File: src/rtl/pong_score_keeper.sv
`default_nettype none
// ============================================================================
// Module   : pong_score_keeper
// Purpose  : Counts the points reported by the pong game state machine and
//            declares the match winner at WIN_SCORE. After each point it
//            holds for HOLD_TICKS tick strobes, and it passes the player's
//            serve request to the game state machine only while play is open.
// Revision : 1.0  initial release
// ============================================================================
module pong_score_keeper #(
  parameter int SCORE_W    = 4,
  parameter int WIN_SCORE  = 7,
  parameter int HOLD_TICKS = 3
) (
  input  logic               clk,
  input  logic               rst,
  input  logic               tick,
  input  logic               p1score,
  input  logic               p2score,
  input  logic               serve_btn,
  input  logic               new_game,
  output logic               serve,
  output logic [SCORE_W-1:0] p1_pts,
  output logic [SCORE_W-1:0] p2_pts,
  output logic               game_over,
  output logic [1:0]         winner,
  output logic               fault
);

  // Match phases
  localparam logic [1:0] ST_PLAY  = 2'd0;
  localparam logic [1:0] ST_POINT = 2'd1;
  localparam logic [1:0] ST_OVER  = 2'd2;

  localparam logic [1:0] WIN_NONE = 2'b00;
  localparam logic [1:0] WIN_P1   = 2'b01;
  localparam logic [1:0] WIN_P2   = 2'b10;

  // The winning total is held one bit wider than the counters, so the
  // compare against count+1 cannot be fooled by a counter wrap.
  localparam logic [SCORE_W:0] c_win_score = (SCORE_W+1)'(WIN_SCORE);
  localparam logic [7:0]       c_hold_last = 8'(HOLD_TICKS - 1);

  logic [1:0]         r_state;
  logic               r_p1_d;
  logic               r_p2_d;
  logic [7:0]         r_hold_cnt;
  logic [SCORE_W-1:0] r_p1_pts;
  logic [SCORE_W-1:0] r_p2_pts;
  logic               r_serve;
  logic [1:0]         r_winner;
  logic               r_fault;

  logic               w_e1;
  logic               w_e2;
  logic [SCORE_W:0]   w_p1_inc;
  logic [SCORE_W:0]   w_p2_inc;

  // A score level held high for several cycles counts only on its first cycle
  assign w_e1 = p1score & ~r_p1_d;
  assign w_e2 = p2score & ~r_p2_d;

  assign w_p1_inc = {1'b0, r_p1_pts} + {{SCORE_W{1'b0}}, 1'b1};
  assign w_p2_inc = {1'b0, r_p2_pts} + {{SCORE_W{1'b0}}, 1'b1};

  // Delay the score levels by one clock to find their rising edges
  always_ff @(posedge clk or posedge rst) begin
    if (rst) begin
      r_p1_d <= 1'b0;
      r_p2_d <= 1'b0;
    end else begin
      r_p1_d <= p1score;
      r_p2_d <= p2score;
    end
  end

  // Match sequencing: scoring, hold timing, win detection and serve gating
  always_ff @(posedge clk or posedge rst) begin
    if (rst) begin
      r_state    <= ST_PLAY;
      r_hold_cnt <= 8'd0;
      r_p1_pts   <= '0;
      r_p2_pts   <= '0;
      r_serve    <= 1'b0;
      r_winner   <= WIN_NONE;
      r_fault    <= 1'b0;
    end else begin
      case (r_state)
        ST_PLAY: begin
          // The serve button is passed through only while play is open
          r_serve <= serve_btn;
          if (new_game) begin
            // A restart wins over a score edge in the same cycle; that edge is lost
            r_p1_pts   <= '0;
            r_p2_pts   <= '0;
            r_hold_cnt <= 8'd0;
          end else if (w_e1 && w_e2) begin
            // Both players cannot score at once: count neither and flag it
            r_fault <= 1'b1;
          end else if (w_e1) begin
            r_p1_pts <= w_p1_inc[SCORE_W-1:0];
            if (w_p1_inc == c_win_score) begin
              r_state  <= ST_OVER;
              r_winner <= WIN_P1;
            end else begin
              r_state    <= ST_POINT;
              r_hold_cnt <= 8'd0;
            end
          end else if (w_e2) begin
            r_p2_pts <= w_p2_inc[SCORE_W-1:0];
            if (w_p2_inc == c_win_score) begin
              r_state  <= ST_OVER;
              r_winner <= WIN_P2;
            end else begin
              r_state    <= ST_POINT;
              r_hold_cnt <= 8'd0;
            end
          end
        end

        ST_POINT: begin
          // Score edges are ignored during the hold
          r_serve <= 1'b0;
          if (new_game) begin
            r_p1_pts   <= '0;
            r_p2_pts   <= '0;
            r_hold_cnt <= 8'd0;
            r_state    <= ST_PLAY;
          end else if (tick) begin
            if (r_hold_cnt == c_hold_last) begin
              r_hold_cnt <= 8'd0;
              r_state    <= ST_PLAY;
            end else begin
              r_hold_cnt <= r_hold_cnt + 8'd1;
            end
          end
        end

        ST_OVER: begin
          // Counts stay frozen until a restart; the fault flag outlives the match
          r_serve <= 1'b0;
          if (new_game) begin
            r_p1_pts   <= '0;
            r_p2_pts   <= '0;
            r_hold_cnt <= 8'd0;
            r_winner   <= WIN_NONE;
            r_state    <= ST_PLAY;
          end
        end

        default: begin
          // Unused encoding: recover into open play
          r_serve <= 1'b0;
          r_state <= ST_PLAY;
        end
      endcase
    end
  end

  assign serve     = r_serve;
  assign p1_pts    = r_p1_pts;
  assign p2_pts    = r_p2_pts;
  assign winner    = r_winner;
  assign fault     = r_fault;
  assign game_over = (r_state == ST_OVER);

endmodule
`default_nettype wire
File: config.mk
export PLATFORM = ihp-sg13g2
export DESIGN_NAME = pong_score_keeper
export DESIGN_NICKNAME = d
export VERILOG_FILES = /design/src/rtl/pong_score_keeper.sv
export SDC_FILE = /design/constraint.sdc
export NUM_CORES = 1
export LEC_CHECK = 0
export BUFFER_PORTS_ARGS = -buffer_cell sg13g2_buf_2
export CORE_UTILIZATION = 62
export DETAILED_ROUTE_END_ITERATION = 8
export PLACE_DENSITY_LB_ADDON = 0.05
export SLEW_MARGIN = 20
export SYNTH_ARGS = -nofsm -noshare
export SYNTH_HDL_FRONTEND = slang
export SYNTH_SLANG_ARGS = --single-unit
File: constraint.sdc
create_clock -name clk -period 2.46 [get_ports clk]
set_clock_uncertainty 0.1 [all_clocks]
set_input_delay 0.492 -clock clk [delete_from_list [all_inputs] [get_ports clk]]
set_output_delay 0.492 -clock clk [all_outputs]
set_load 0.01 [all_outputs]
**After elaboration in Yosys (flattened, before gate mapping)**

Index checks and enable logic that the tools add are counted.

- Register bits after elaboration: 24
- Bits in latches: 0
- RAM bits: 0
- Bits in read-only memories: 0
- Memories: 0

- Add/sub/neg operators: 3
- $mul: 0
- Div/mod/pow operators: 0
- Magnitude comparators: 0
- Equality and inequality tests: 21
- Shift operators: 0
- Muxes and demuxes: 40
- Bitwise logic cells: 5
- Reduce and logical (&&, ||, !) cells: 12

Operator list:

| operator | count |
|---|---|
| $mux W8 | 10 |
| $mux W2 | 16 |
| $mux W4 | 8 |
| $ne A3 B3 Y1 const B | 9 |
| $pmux W8 S3 | 1 |
| $pmux W4 S2 | 2 |
| $reduce_and A7 Y1 | 2 |
| $ne A4 B4 Y1 const B | 3 |
| $add A4 B1 Y5 const B | 2 |
| $eq A5 B3 Y1 const B | 2 |
| $add A8 B1 Y8 const B | 1 |
| $eq A8 B2 Y1 const B | 1 |
| $ne A2 B2 Y1 const B | 3 |
| $pmux W2 S3 | 1 |
| $reduce_and A6 Y1 | 1 |
| $reduce_and A5 Y1 | 1 |
| $pmux W2 S2 | 1 |
| $reduce_and A4 Y1 | 1 |
| $reduce_bool A2 Y1 | 2 |
| $not A1 Y1 | 3 |
| $reduce_and A3 Y1 | 1 |
| $reduce_bool A3 Y1 | 1 |
| $and A1 B1 Y1 | 2 |
| $eq A2 B1 Y1 const B | 1 |
| other kinds (6) | 6 |

**Depth between registers and ports, before layout**

Gate-level depths: netlist of run 1.

- Word-level depth: 8
- Depth in mapped cells: 7
- Gate-level depth less buffers: 5

**Worst setup path after synthesis of run 1**

No wires, ideal clock.

- Kind: input to register
- From: input port p2score
- To: register r_hold_cnt[0]
- Setup time: 0.122 ns
- Data arrival time: 1.152 ns
- Data required time: 2.238 ns
- Path slack: 1.086 ns
- Stages: 6
- Path through: nor2b_2 -> nand2_1 -> a22oi_1 -> or2_1 -> buf_8 -> mux2_1

- Word-level cells in the longest chain between the ends: 4
- Elaborated cells between the ends (all ways): 5
- Those cells by class: eq/ne (2); bitwise (1); reduce/logical (2)

RTL lines:

| element | line | RTL |
|---|---|---|
| from (decl) | 19 | `input logic p2score,` |
| $and A1 B1 Y1 (*) | 61 | `assign w_e2 = p2score & ~r_p2_d;` |
| $logic_and A1 B1 Y1 | 97 | `end else if (w_e1 && w_e2) begin` |
| $ne A3 B3 Y1 (no source line) | -- |  |
| $reduce_and A7 Y1 (no source line) (*) | -- |  |
| to (signal assigned) | 134 | `r_hold_cnt <= r_hold_cnt + 8'd1;` |
| to (decl) | 47 | `logic [7:0] r_hold_cnt;` |

Mark *: on every way between the ends. The rest lies on a longest branch, timed or not.
A chain may end at the register's enable or synchronous reset.

**Final worst setup path of run 1**

- From: register r_state[0]
- To: output port game_over

- Word-level cells in the longest chain between the ends: 1

RTL lines:

| element | line | RTL |
|---|---|---|
| from (decl) | 44 | `logic [1:0] r_state;` |
| from (signal assigned) | 80 | `r_state <= ST_PLAY;` |
| from (signal assigned) | 103 | `r_state <= ST_OVER;` |
| from (signal assigned) | 106 | `r_state <= ST_POINT;` |
| $eq A2 B2 Y1 | 165 | `assign game_over = (r_state == ST_OVER);` |
| to (decl) | 25 | `output logic game_over,` |

No other way between the ends.

==> flow_summary_export.csv, run 1 <==
group,metric,value,unit
detailed_routing,drc,0,
detailed_routing,antenna_left,0,
cts,hold_buffers,0,
worst_hold_path,hp-start,"fault$_DFFE_PP0P_",
synthesis,synth_top_area_share,45.3,%
global_route,grt_pass1_vias,1229,
timing,slew_viol_final,0,
synthesis,yosys_warnings,1,
die,start_util,66.7,%
worst_hold_path,hold_path.class,"reg2reg",
cts,numCtsBuffers,5,
layout,final_area,2760,µm²
timing,finalSetupViolations,0,
cts,root_buffer,"buf_2",
layout,final_layout_size_suffix_gt1_share,18.6,%
die,core,3890,µm²
timing,period_needed,1.40,ns
critical_path,timing.rr.start,"r_state[1]$_DFFE_PP0P_",
global_route,track_usage,6.98,%
critical_path,endpoint_kind,"primary output",
synthesis,yosys_most_used_dff,"dfrbpq_1",
detailed_routing,wl,4.55,mm
pwr,ir_worst_vdd,1.46,mV
detailed_routing,wl_per_cell,24.2,µm
synthesis,synth_common_cells,"dfrbpq_1, nand2_1, o21ai_1",
placed_design,place.gp.congestion,0.459,
pwr,leakagePower,82.1,nW
cts,cts_setup_buffers,0,
global_route,grt-ovfl-total,0,
synthesis,synth_top_cells_by_area,"dfrbpq_1, a21o_1, o21ai_1",
timing,tightest_slew,0.338,ns
synthesis,syn_inst,163,
placed_design,dp_hpwl,3.59,mm
placed_design,postPlaceCellArea,2710,µm²
global_route,grt_pass1_wl,7.51,mm
die,die_area,9940,µm²
layout,final_cells,188,
timing,fin_tns_setup,0,ns
global_route,antenna_found_initial,0,
die,die_height,99.7,µm
critical_path,cp.required,1.87,ns
critical_path,cp.arrival,0.81,ns
layout,diodes,0,
timing,whs,0.213,ns
detailed_routing,via_per_inst,6.39,
synthesis,ys_seq_area_share,45.3,%
cts,ctsHtreeMaxLevel,2,
placed_design,port_buffers,19,
timing,min_period_over_period,56.9,%
placed_design,dpl.cell_count,183,
cts,clkSinkCount,24,
detailed_routing,vias,1201,
detailed_routing,drt_iter0_drc,82,
placed_design,dp_slack,0.863,ns
synthesis,synth_most_common_cell,"dfrbpq_1",
critical_path,path_max_fanout,7,
synthesis,syn_area,2600,µm²
cts,insertion_delay,0.21,ns
critical_path,crit_path_start,"r_state[0]$_DFFE_PP0P_",
synthesis,mappedNetlistNets,170,
die,row_count,16,
detailed_routing,dr.pass1.iters,4,
cts,clock_path_buffers,2,
timing,rsz0062_at_grt,"false",
synthesis,synth.distinct_cells,32,
die,io_pins,20,
flow_run,drv_cap,0,
timing,hold_viol_final,0,
timing,max_freq,714,MHz
timing,relSlewSlack,86.5,%
timing,drv_fanout,0,
synthesis,postSynthAreaPerCell,15.9,µm²
die,tap_cells,0,
synthesis,synth_top_area_cell,"dfrbpq_1",
cts,path_clk_slew,0.06,ns
layout,area_growth,6.15,%
layout,nNetsFinal,197,
die,die_w,99.7,µm
layout,nFillCells,197,
critical_path,start_kind,"flop",
global_route,grt_max_degree,9,
cts,cts_tree,"done",
timing,worst_slack,1.06,ns
cts,cts_resized,0,
pwr,p_per_area,273,nW/µm²
outcome,status,"complete, no violations",
synthesis,ys_ff_latch,24,
critical_path,path_class,"reg2out",
==> flip-flops by register name, indices dropped and copies added (netlist names) <==
signal and cells:
fault 1, serve 1, p1_pts 4, r_p2_d 1
p2_pts 4, r_p1_d 1, r_state 2, r_hold_cnt 8
winner 2
==> layer usage <==
| metal | GRT usage, % | share of wire [%] | up-vias | routed length, µm |
|---|---|---|---|---|
| Metal1 | - | - | 639 | - |
| Metal3 | 10.7 | 44 | 27 | 2010 |
| Metal4 | 0 | 3.3 | 0 | 148 |
| Metal5 | 0 | 0 | - | 0 |
| Metal2 | 18.2 | 53 | 535 | 2390 |
==> cell usage in the layout, fill, tap and decap left out, types with 2 or more instances in the layout <==
master,netlist,final
a21oi_1,10,10
a22oi_1,2,2
inv_1,6,6
a21o_1,10,10
nor3_1,5,5
buf_2,0,24
nand3_1,10,10
nor2_1,11,11
nor2b_1,4,4
o21ai_1,13,13
nand2_1,15,15
nor4_2,3,3
buf_1,1,6
and2_1,8,8
nand2b_2,2,2
xor2_1,3,3
nand2b_1,9,9
dfrbpq_1,24,24
or3_1,2,2
nand4_1,6,6
or2_1,2,2
nor2b_2,3,3
==> through the flow <==
| stage | power (mW) | utilization, % |
|---|---|---|
| final | 0.753 | 70.8 |
| after global routing | 0.779 | 70.8 |
| after CTS | 0.755 | 70.8 |
| after detailed placement | 0.644 | 69.7 |
| after global placement | 0.641 | 69.7 |
| after floorplan | 0.619 | - |
==> worst max-delay path: stages (launching register included) <==
cell and delay [ns]:
dfrbpq_1 0.23, inv_1 0.14, nand2_1 0.12, inv_1 0.05
buf_2 0.08
==> final cells by class <==
class	count	area [µm²]	share of cell area, %
Inverter	7	39.9	1.45
Multi-Input combinational cell	127	1280	46.4
Clock buffer	5	45.4	1.65
Timing Repair Buffer	25	216	7.83
Sequential cell	24	1180	42.7
==> worst paths after layout <==
| path | slack, ns | cells past startpoint | to |
|---|---|---|---|
| worst min-delay path | 0.21 | 1 | fault$_DFFE_PP0P_ |
| worst min register to register | 0.21 | 1 | fault$_DFFE_PP0P_ |
| max in group asynchronous | 1.30 | 4 | r_state[0]$_DFFE_PP0P_ |
| min in group asynchronous | 0.45 | 2 | p1_pts[2]$_DFFE_PP0P_ |
| worst max register to register | 1.15 | 5 | r_hold_cnt[0]$_DFFE_PP0P_ |
| worst max-delay path | 1.06 | 4 | game_over |
==> cell families (layout without fill, tap and decap cells) <==
logic type                count (synthesis)  count (layout)  share of synthesized area [%]
muxes                                     1               1                          0.699
and+or+nand+nor                          86              86                           32.0
xor gates and xnor gates                  4               4                           2.24
DFF                                      24              24                           45.3
AOI/OAI and AO/OA                        36              36                           14.3
buffers and inverters                    12              37                           5.45
==> power breakdown <==
group / switching, mW / internal [mW]
registers: 0.0171 / 0.543
logic: 0.0427 / 0.0302
clock network: 0.0784 / 0.0408
total: 0.138 / 0.614
No activity file was read; power rests on OpenSTA's default activity.
==> inputs of run 2 (changes only) <==
ABC_AREA = 1   (was unset)
CORE_UTILIZATION = 52   (was 62)
clock period = 1.2 ns   (was 2.46 ns; I/O delays follow)
==> flow_summary_export.csv, run 2 <==
group,metric,value,unit
outcome,status,"complete, no violations",
global_route,grt-ovfl-total,0,
layout,final_area,3040,µm²
critical_path,timing.rr.start,"r_hold_cnt[2]$_DFFE_PP0P_",
pwr,p_per_area,717,nW/µm²
synthesis,synth_comb_area_leader,"simple AND/OR/NAND/NOR gates",
pwr,clkPwrFrac,11.3,%
critical_path,cp.arrival,1.14,ns
die,tap_cells,0,
critical_path,ff2ff_setup_slack,0.03,ns
pwr,ir_worst_vdd,8.69,mV
timing,max_freq,852,MHz
synthesis,synth-simple-area-share,34.9,%
pwr,p_total,2.18,mW
pwr,leakagePower,116,nW
synthesis,synth_mux_area_share,0,%
synthesis,postSynthAreaPerCell,13.8,µm²
detailed_routing,dr.pass1.iters,4,
die,core,4700,µm²
synthesis,yosys_warnings,1,
cts,clock_path_buffers,2,
placed_design,dp_hpwl,3.40,mm
worst_hold_path,hold-path-cell-count,1,
synthesis,synth_common_cells,"nand2_1, dfrbpq_1, nor2_1",
critical_path,rr_endpoint,"r_state[1]$_DFFE_PP0P_",
worst_hold_path,hold_path.class,"in2reg",
synthesis,synth_compound_area_share,9.37,%
timing,rsz0062_at_grt,"true",
global_route,grt_pass1_vias,1263,
placed_design,dp_slack,-0.0505,ns
synthesis,ys_seq_area_share,46.7,%
critical_path,cp-endpoint,"r_state[1]$_DFFE_PP0P_",
cts,ctsHtreeMaxLevel,2,
timing,hold_viol_final,0,
critical_path,reg2reg_depth,5,
die,start_util,53.5,%
placed_design,place.gp.congestion,0.472,
detailed_routing,wl,4.54,mm
timing,tightest_slew,0.242,ns
global_route,grt.metal2_usage,13.9,%
timing,slew_viol_final,0,
layout,area_growth,20.6,%
die,die_height,105,µm
layout,final_util,64.6,%
placed_design,postPlaceCellArea,2830,µm²
timing,min_period_over_period,97.9,%
detailed_routing,antenna_left,0,
global_route,grt_max_degree,9,
synthesis,yosys_most_used_dff,"dfrbpq_1",
cts,cts_tree,"done",
synthesis,ys_ff_latch,24,
synthesis,syn_area,2520,µm²
critical_path,path_class,"reg2reg",
die,die_area,10900,µm²
synthesis,synth_top_area_share,46.7,%
synthesis,synth_most_common_cell,"nand2_1",
layout,layout_commonest_cell,"buf_1",
detailed_routing,drt_iter0_drc,67,
cts,path_clk_slew,0.07,ns
synthesis,mappedNetlistNets,190,
layout,final_cell_mix,"buf_1, nand2_1, buf_2",
cts,numCtsBuffers,5,
detailed_routing,vias,1338,
pwr,p_int,1.59,mW
synthesis,synth_top_cells_by_area,"dfrbpq_1, nand2_1, nor2_1",
synthesis,synth.distinct_cells,22,
critical_path,start_kind,"flop",
layout,final_layout_size_suffix_gt1_share,26.0,%
die,row_count,18,
global_route,grt_pass1_wl,7.21,mm
global_route,metal4_usage,0,%
timing,finalSetupViolations,0,
timing,worst_slack,0.0257,ns
layout,regMostFlops,"r_hold_cnt",
detailed_routing,via_per_inst,5.53,
die,io_pins,20,
detailed_routing,drc,0,
synthesis,synth_top_area_cell,"dfrbpq_1",
critical_path,cp.required,1.17,ns
critical_path,endpoint_kind,"flop",
critical_path,path_max_fanout,4,
global_route,track_usage,5.91,%
global_route,busiest_layer,"Metal2",
timing,drv_fanout,0,
die,die_w,105,µm
cts,insertion_delay,0.21,ns
pwr,seq_power_share,60.9,%
layout,nNetsFinal,251,
flow_run,drv_cap,0,
pwr,swShare,27.0,%
timing,whs,0.0315,ns
synthesis,synth_xor_area_share,1.15,%
detailed_routing,wl_per_cell,18.8,µm
layout,largest_register_ff_count,8,
pwr,p_switching,0.588,mW
global_route,metal3_usage,10.1,%
timing,period_needed,1.17,ns
placed_design,port_buffers,19,
critical_path,crit_path_start,"r_hold_cnt[2]$_DFFE_PP0P_",
pwr,combPwrFrac,27.8,%
synthesis,syn_inst,183,
layout,diodes,0,
timing,relSlewSlack,90.3,%
cts,root_buffer,"buf_2",
cts,clkSinkCount,24,
global_route,antenna_found_initial,0,
-- run 2: cell type report --
type	count	area [µm²]
Inverter	29	178
Multi-Input combinational cell	129	1170
Fill cell	269	1670
Clock buffer	5	45.4
Sequential cell	24	1190
Timing Repair Buffer	55	459
-- run 2: worst min-delay path by stage --
stage                               from                   endpoint  slack, ns
2_1_floorplan  r_hold_cnt[5]$_DFFE_PP0P_  r_hold_cnt[5]$_DFFE_PP0P_       0.17
6_report                         p1score           r_p1_d$_DFF_PP0_       0.03
4_1_cts                          p2score           r_p2_d$_DFF_PP0_       0.02
3_3_place_gp       winner[1]$_DFFE_PP0P_      winner[1]$_DFFE_PP0P_       0.17
5_1_grt                          p1score           r_p1_d$_DFF_PP0_      0.003
3_5_place_dp       winner[1]$_DFFE_PP0P_      winner[1]$_DFFE_PP0P_       0.18
-- run 2: logic make-up (layout without fill, tap and decap cells) --
family,count (synthesis),in the layout
xor gates and xnor gates,2,2
buffers and inverters,30,89
DFF,24,24
and+or+nand+nor,101,101
AOI/OAI and AO/OA,26,26
-- run 2: per-stage QoR --
| stage | TNS (ns) | instances |
|---|---|---|
| 3_5_place_dp | -0.248 | 221 |
| 2_1_floorplan | 0 | 183 |
| 5_1_grt | -0.269 | 242 |
| 6_report | 0 | 242 |
| 4_1_cts | 0 | 226 |
| 3_3_place_gp | -0.0915 | 221 |
-- run 2: timing repair --
action                     in CTS  in global routing
hold endpoints to repair        0                  1
setup endpoints to repair       3                 16
pin swaps                       0                  7
gates resized for setup         2                 11
setup buffers                   0                 15
hold buffers                    0                  1
-- run 2: critical path, cell delays in order, from the launching register on --
cell and delay (ns):
dfrbpq_1 0.21, inv_1 0.09, nand4_1 0.13, o21ai_1 0.22, nand3_1 0.18, o21ai_1 0.11
-- run 2: power groups by stage --
stage	Combinational [mW]	Sequential, mW	Clock (mW)
after floorplan	0.330	1.36	0
after global placement	0.529	1.34	0
after detailed placement	0.542	1.34	0
after CTS	0.546	1.33	0.253
after global routing	0.682	1.34	0.286
final	0.606	1.33	0.245
-- run 2: metal layers --
metal	vias to the layer above	wire length, µm
Metal5	-	0
Metal4	0	123
Metal3	30	2070
Metal2	588	2350
Metal1	720	-
==> inputs of run 3 (changes only) <==
CORE_UTILIZATION = 57   (was 52)
clock period = 1.3 ns   (was 1.2 ns; I/O delays follow)
==> flow_summary_export.csv, run 3 (same netlist as run 2, synthesis figures left out) <==
group,metric,value,unit
cts,path_clk_slew,0.07,ns
detailed_routing,wl_metal4,152,µm
critical_path,path_class,"reg2reg",
detailed_routing,antenna_left,0,
cts,ctsHtreeMaxLevel,2,
placed_design,port_buffers,19,
critical_path,start_kind,"flop",
critical_path,critical_path.max_stage_delay,0.22,ns
layout,nNetsFinal,227,
layout,area_growth,13.0,%
detailed_routing,vias,1229,
global_route,track_usage,5.81,%
detailed_routing,via_per_inst,5.64,
die,die_height,101,µm
critical_path,crit_path_frequent_cell,"nand2_1",
critical_path,cp.required,1.28,ns
pwr,leakagePower,101,nW
critical_path,path_max_fanout,3,
layout,diodes,0,
die,tap_cells,0,
placed_design,dp_hpwl,3.22,mm
timing,relSlewSlack,90.7,%
global_route,grt-ovfl-total,0,
timing,finalSetupViolations,0,
pwr,ir_worst_vdd,9.86,mV
timing,tightest_slew,0.233,ns
layout,layout_commonest_cell,"nand2_1",
pwr,p_per_area,683,nW/µm²
cts,clock_path_buffers,2,
placed_design,dp_slack,0.0346,ns
detailed_routing,wl,4.00,mm
die,die_w,101,µm
timing,slew_viol_final,0,
cts,insertion_delay,0.20,ns
die,core,4230,µm²
detailed_routing,drc,0,
layout,final_cell_mix,"nand2_1, buf_2, dfrbpq_1",
critical_path,path_cells,"inv_1 > nor2_1 > nand3_1 > nand2_1 > nand2_1 > o21ai_1 > nand2_1 > nand2_1 > nand2_1",
die,start_util,59.6,%
global_route,grt_pass1_vias,1205,
outcome,status,"complete, no violations",
cts,cts_tree,"done",
cts,numCtsBuffers,5,
critical_path,crit_slowest_cell,"dfrbpq_1",
detailed_routing,route.metal3.wl,1.97,mm
timing,fin_tns_setup,0,ns
timing,max_freq,873,MHz
timing,hold_viol_final,0,
critical_path,ff2ff_setup_slack,0.15,ns
timing,rsz0062_at_grt,"false",
detailed_routing,wl_per_cell,18.4,µm
timing,period_needed,1.15,ns
pwr,p_total,1.94,mW
layout,largest_register_ff_count,8,
layout,regMostFlops,"r_hold_cnt",
global_route,grt_pass1_wl,6.77,mm
detailed_routing,drt_iter0_drc,48,
die,die_area,10300,µm²
timing,min_period_over_period,88.1,%
detailed_routing,dr.pass1.iters,4,
global_route,grt_max_degree,9,
die,io_pins,20,
detailed_routing,wl_metal2,1.88,mm
timing,worst_slack,0.155,ns
timing,drv_fanout,0,
cts,clkSinkCount,24,
layout,final_util,67.3,%
placed_design,place.gp.congestion,0.478,
timing,whs,0.0502,ns
critical_path,cp.arrival,1.13,ns
critical_path,endpoint_kind,"flop",
global_route,antenna_found_initial,0,
layout,final_layout_size_suffix_gt1_share,24.8,%
flow_run,drv_cap,0,
cts,root_buffer,"buf_2",
worst_hold_path,hold_path.class,"in2reg",
die,row_count,17,
layout,nFillCells,217,
run 3: cell count changes in the layout (fill, tap and decap cells not counted), moves of 3 or more:
cell	previous run	this run
nand2_1	29	32
nand2_2	14	11
buf_1	34	9
dfrbpq_2	6	0
dfrbpq_1	18	24
run 3: path summary, 6_finish.rpt:
path,start,to,cells past startpoint
max,p1_pts[1]$_DFFE_PP0P_,winner[1]$_DFFE_PP0P_,9
min,p1score,r_p1_d$_DFF_PP0_,1
max reg2reg,p1_pts[1]$_DFFE_PP0P_,winner[1]$_DFFE_PP0P_,9
min reg2reg,winner[0]$_DFFE_PP0P_,winner[0]$_DFFE_PP0P_,2
max in group asynchronous,rst,p1_pts[0]$_DFFE_PP0P_,3
min in group asynchronous,rst,r_state[1]$_DFFE_PP0P_,2
run 3: power breakdown:
| group | total, mW | internal [mW] | switching [mW] |
|---|---|---|---|
| Combinational | 0.497 | 0.199 | 0.298 |
| Clock | 0.220 | 0.0770 | 0.143 |
| Sequential | 1.23 | 1.16 | 0.0697 |
run 3: per-stage QoR:
stage | instances | area (µm²)
after CTS | 215 | 2810
final | 218 | 2840
after global placement | 210 | 2770
after detailed placement | 210 | 2770
after floorplan | 183 | 2520
after global routing | 218 | 2840
run 3: timing repair:
item	in CTS	in global routing
setup buffers	0	3
hold buffers	0	0
endpoints found under the hold margin	0	0
setup endpoints to repair	0	6
resized for setup	0	2
run 3: area by class of cell:
type / instances / area, µm² / area share, %
clock buffer: 5 / 45.4 / 1.59
sequential: 24 / 1180 / 41.3
multi-input combinational: 129 / 1150 / 40.6
timing repair buffer: 31 / 294 / 10.3
inverter: 29 / 176 / 6.19
run 3: layer usage:
metal   global-route usage (%)  part of all wire, %
Metal2                    13.5                   47
Metal3                    10.1                   49
Metal4                       0                  3.8
Metal5                       0                    0
run 3: critical path: cells and delay by family, from the launching register on:
kind | cells | cell delay [ns]
and+or+nand+nor | 7 | 0.56
DFF | 1 | 0.22
AOI/OAI and AO/OA | 1 | 0.08
buffers and inverters | 1 | 0.07
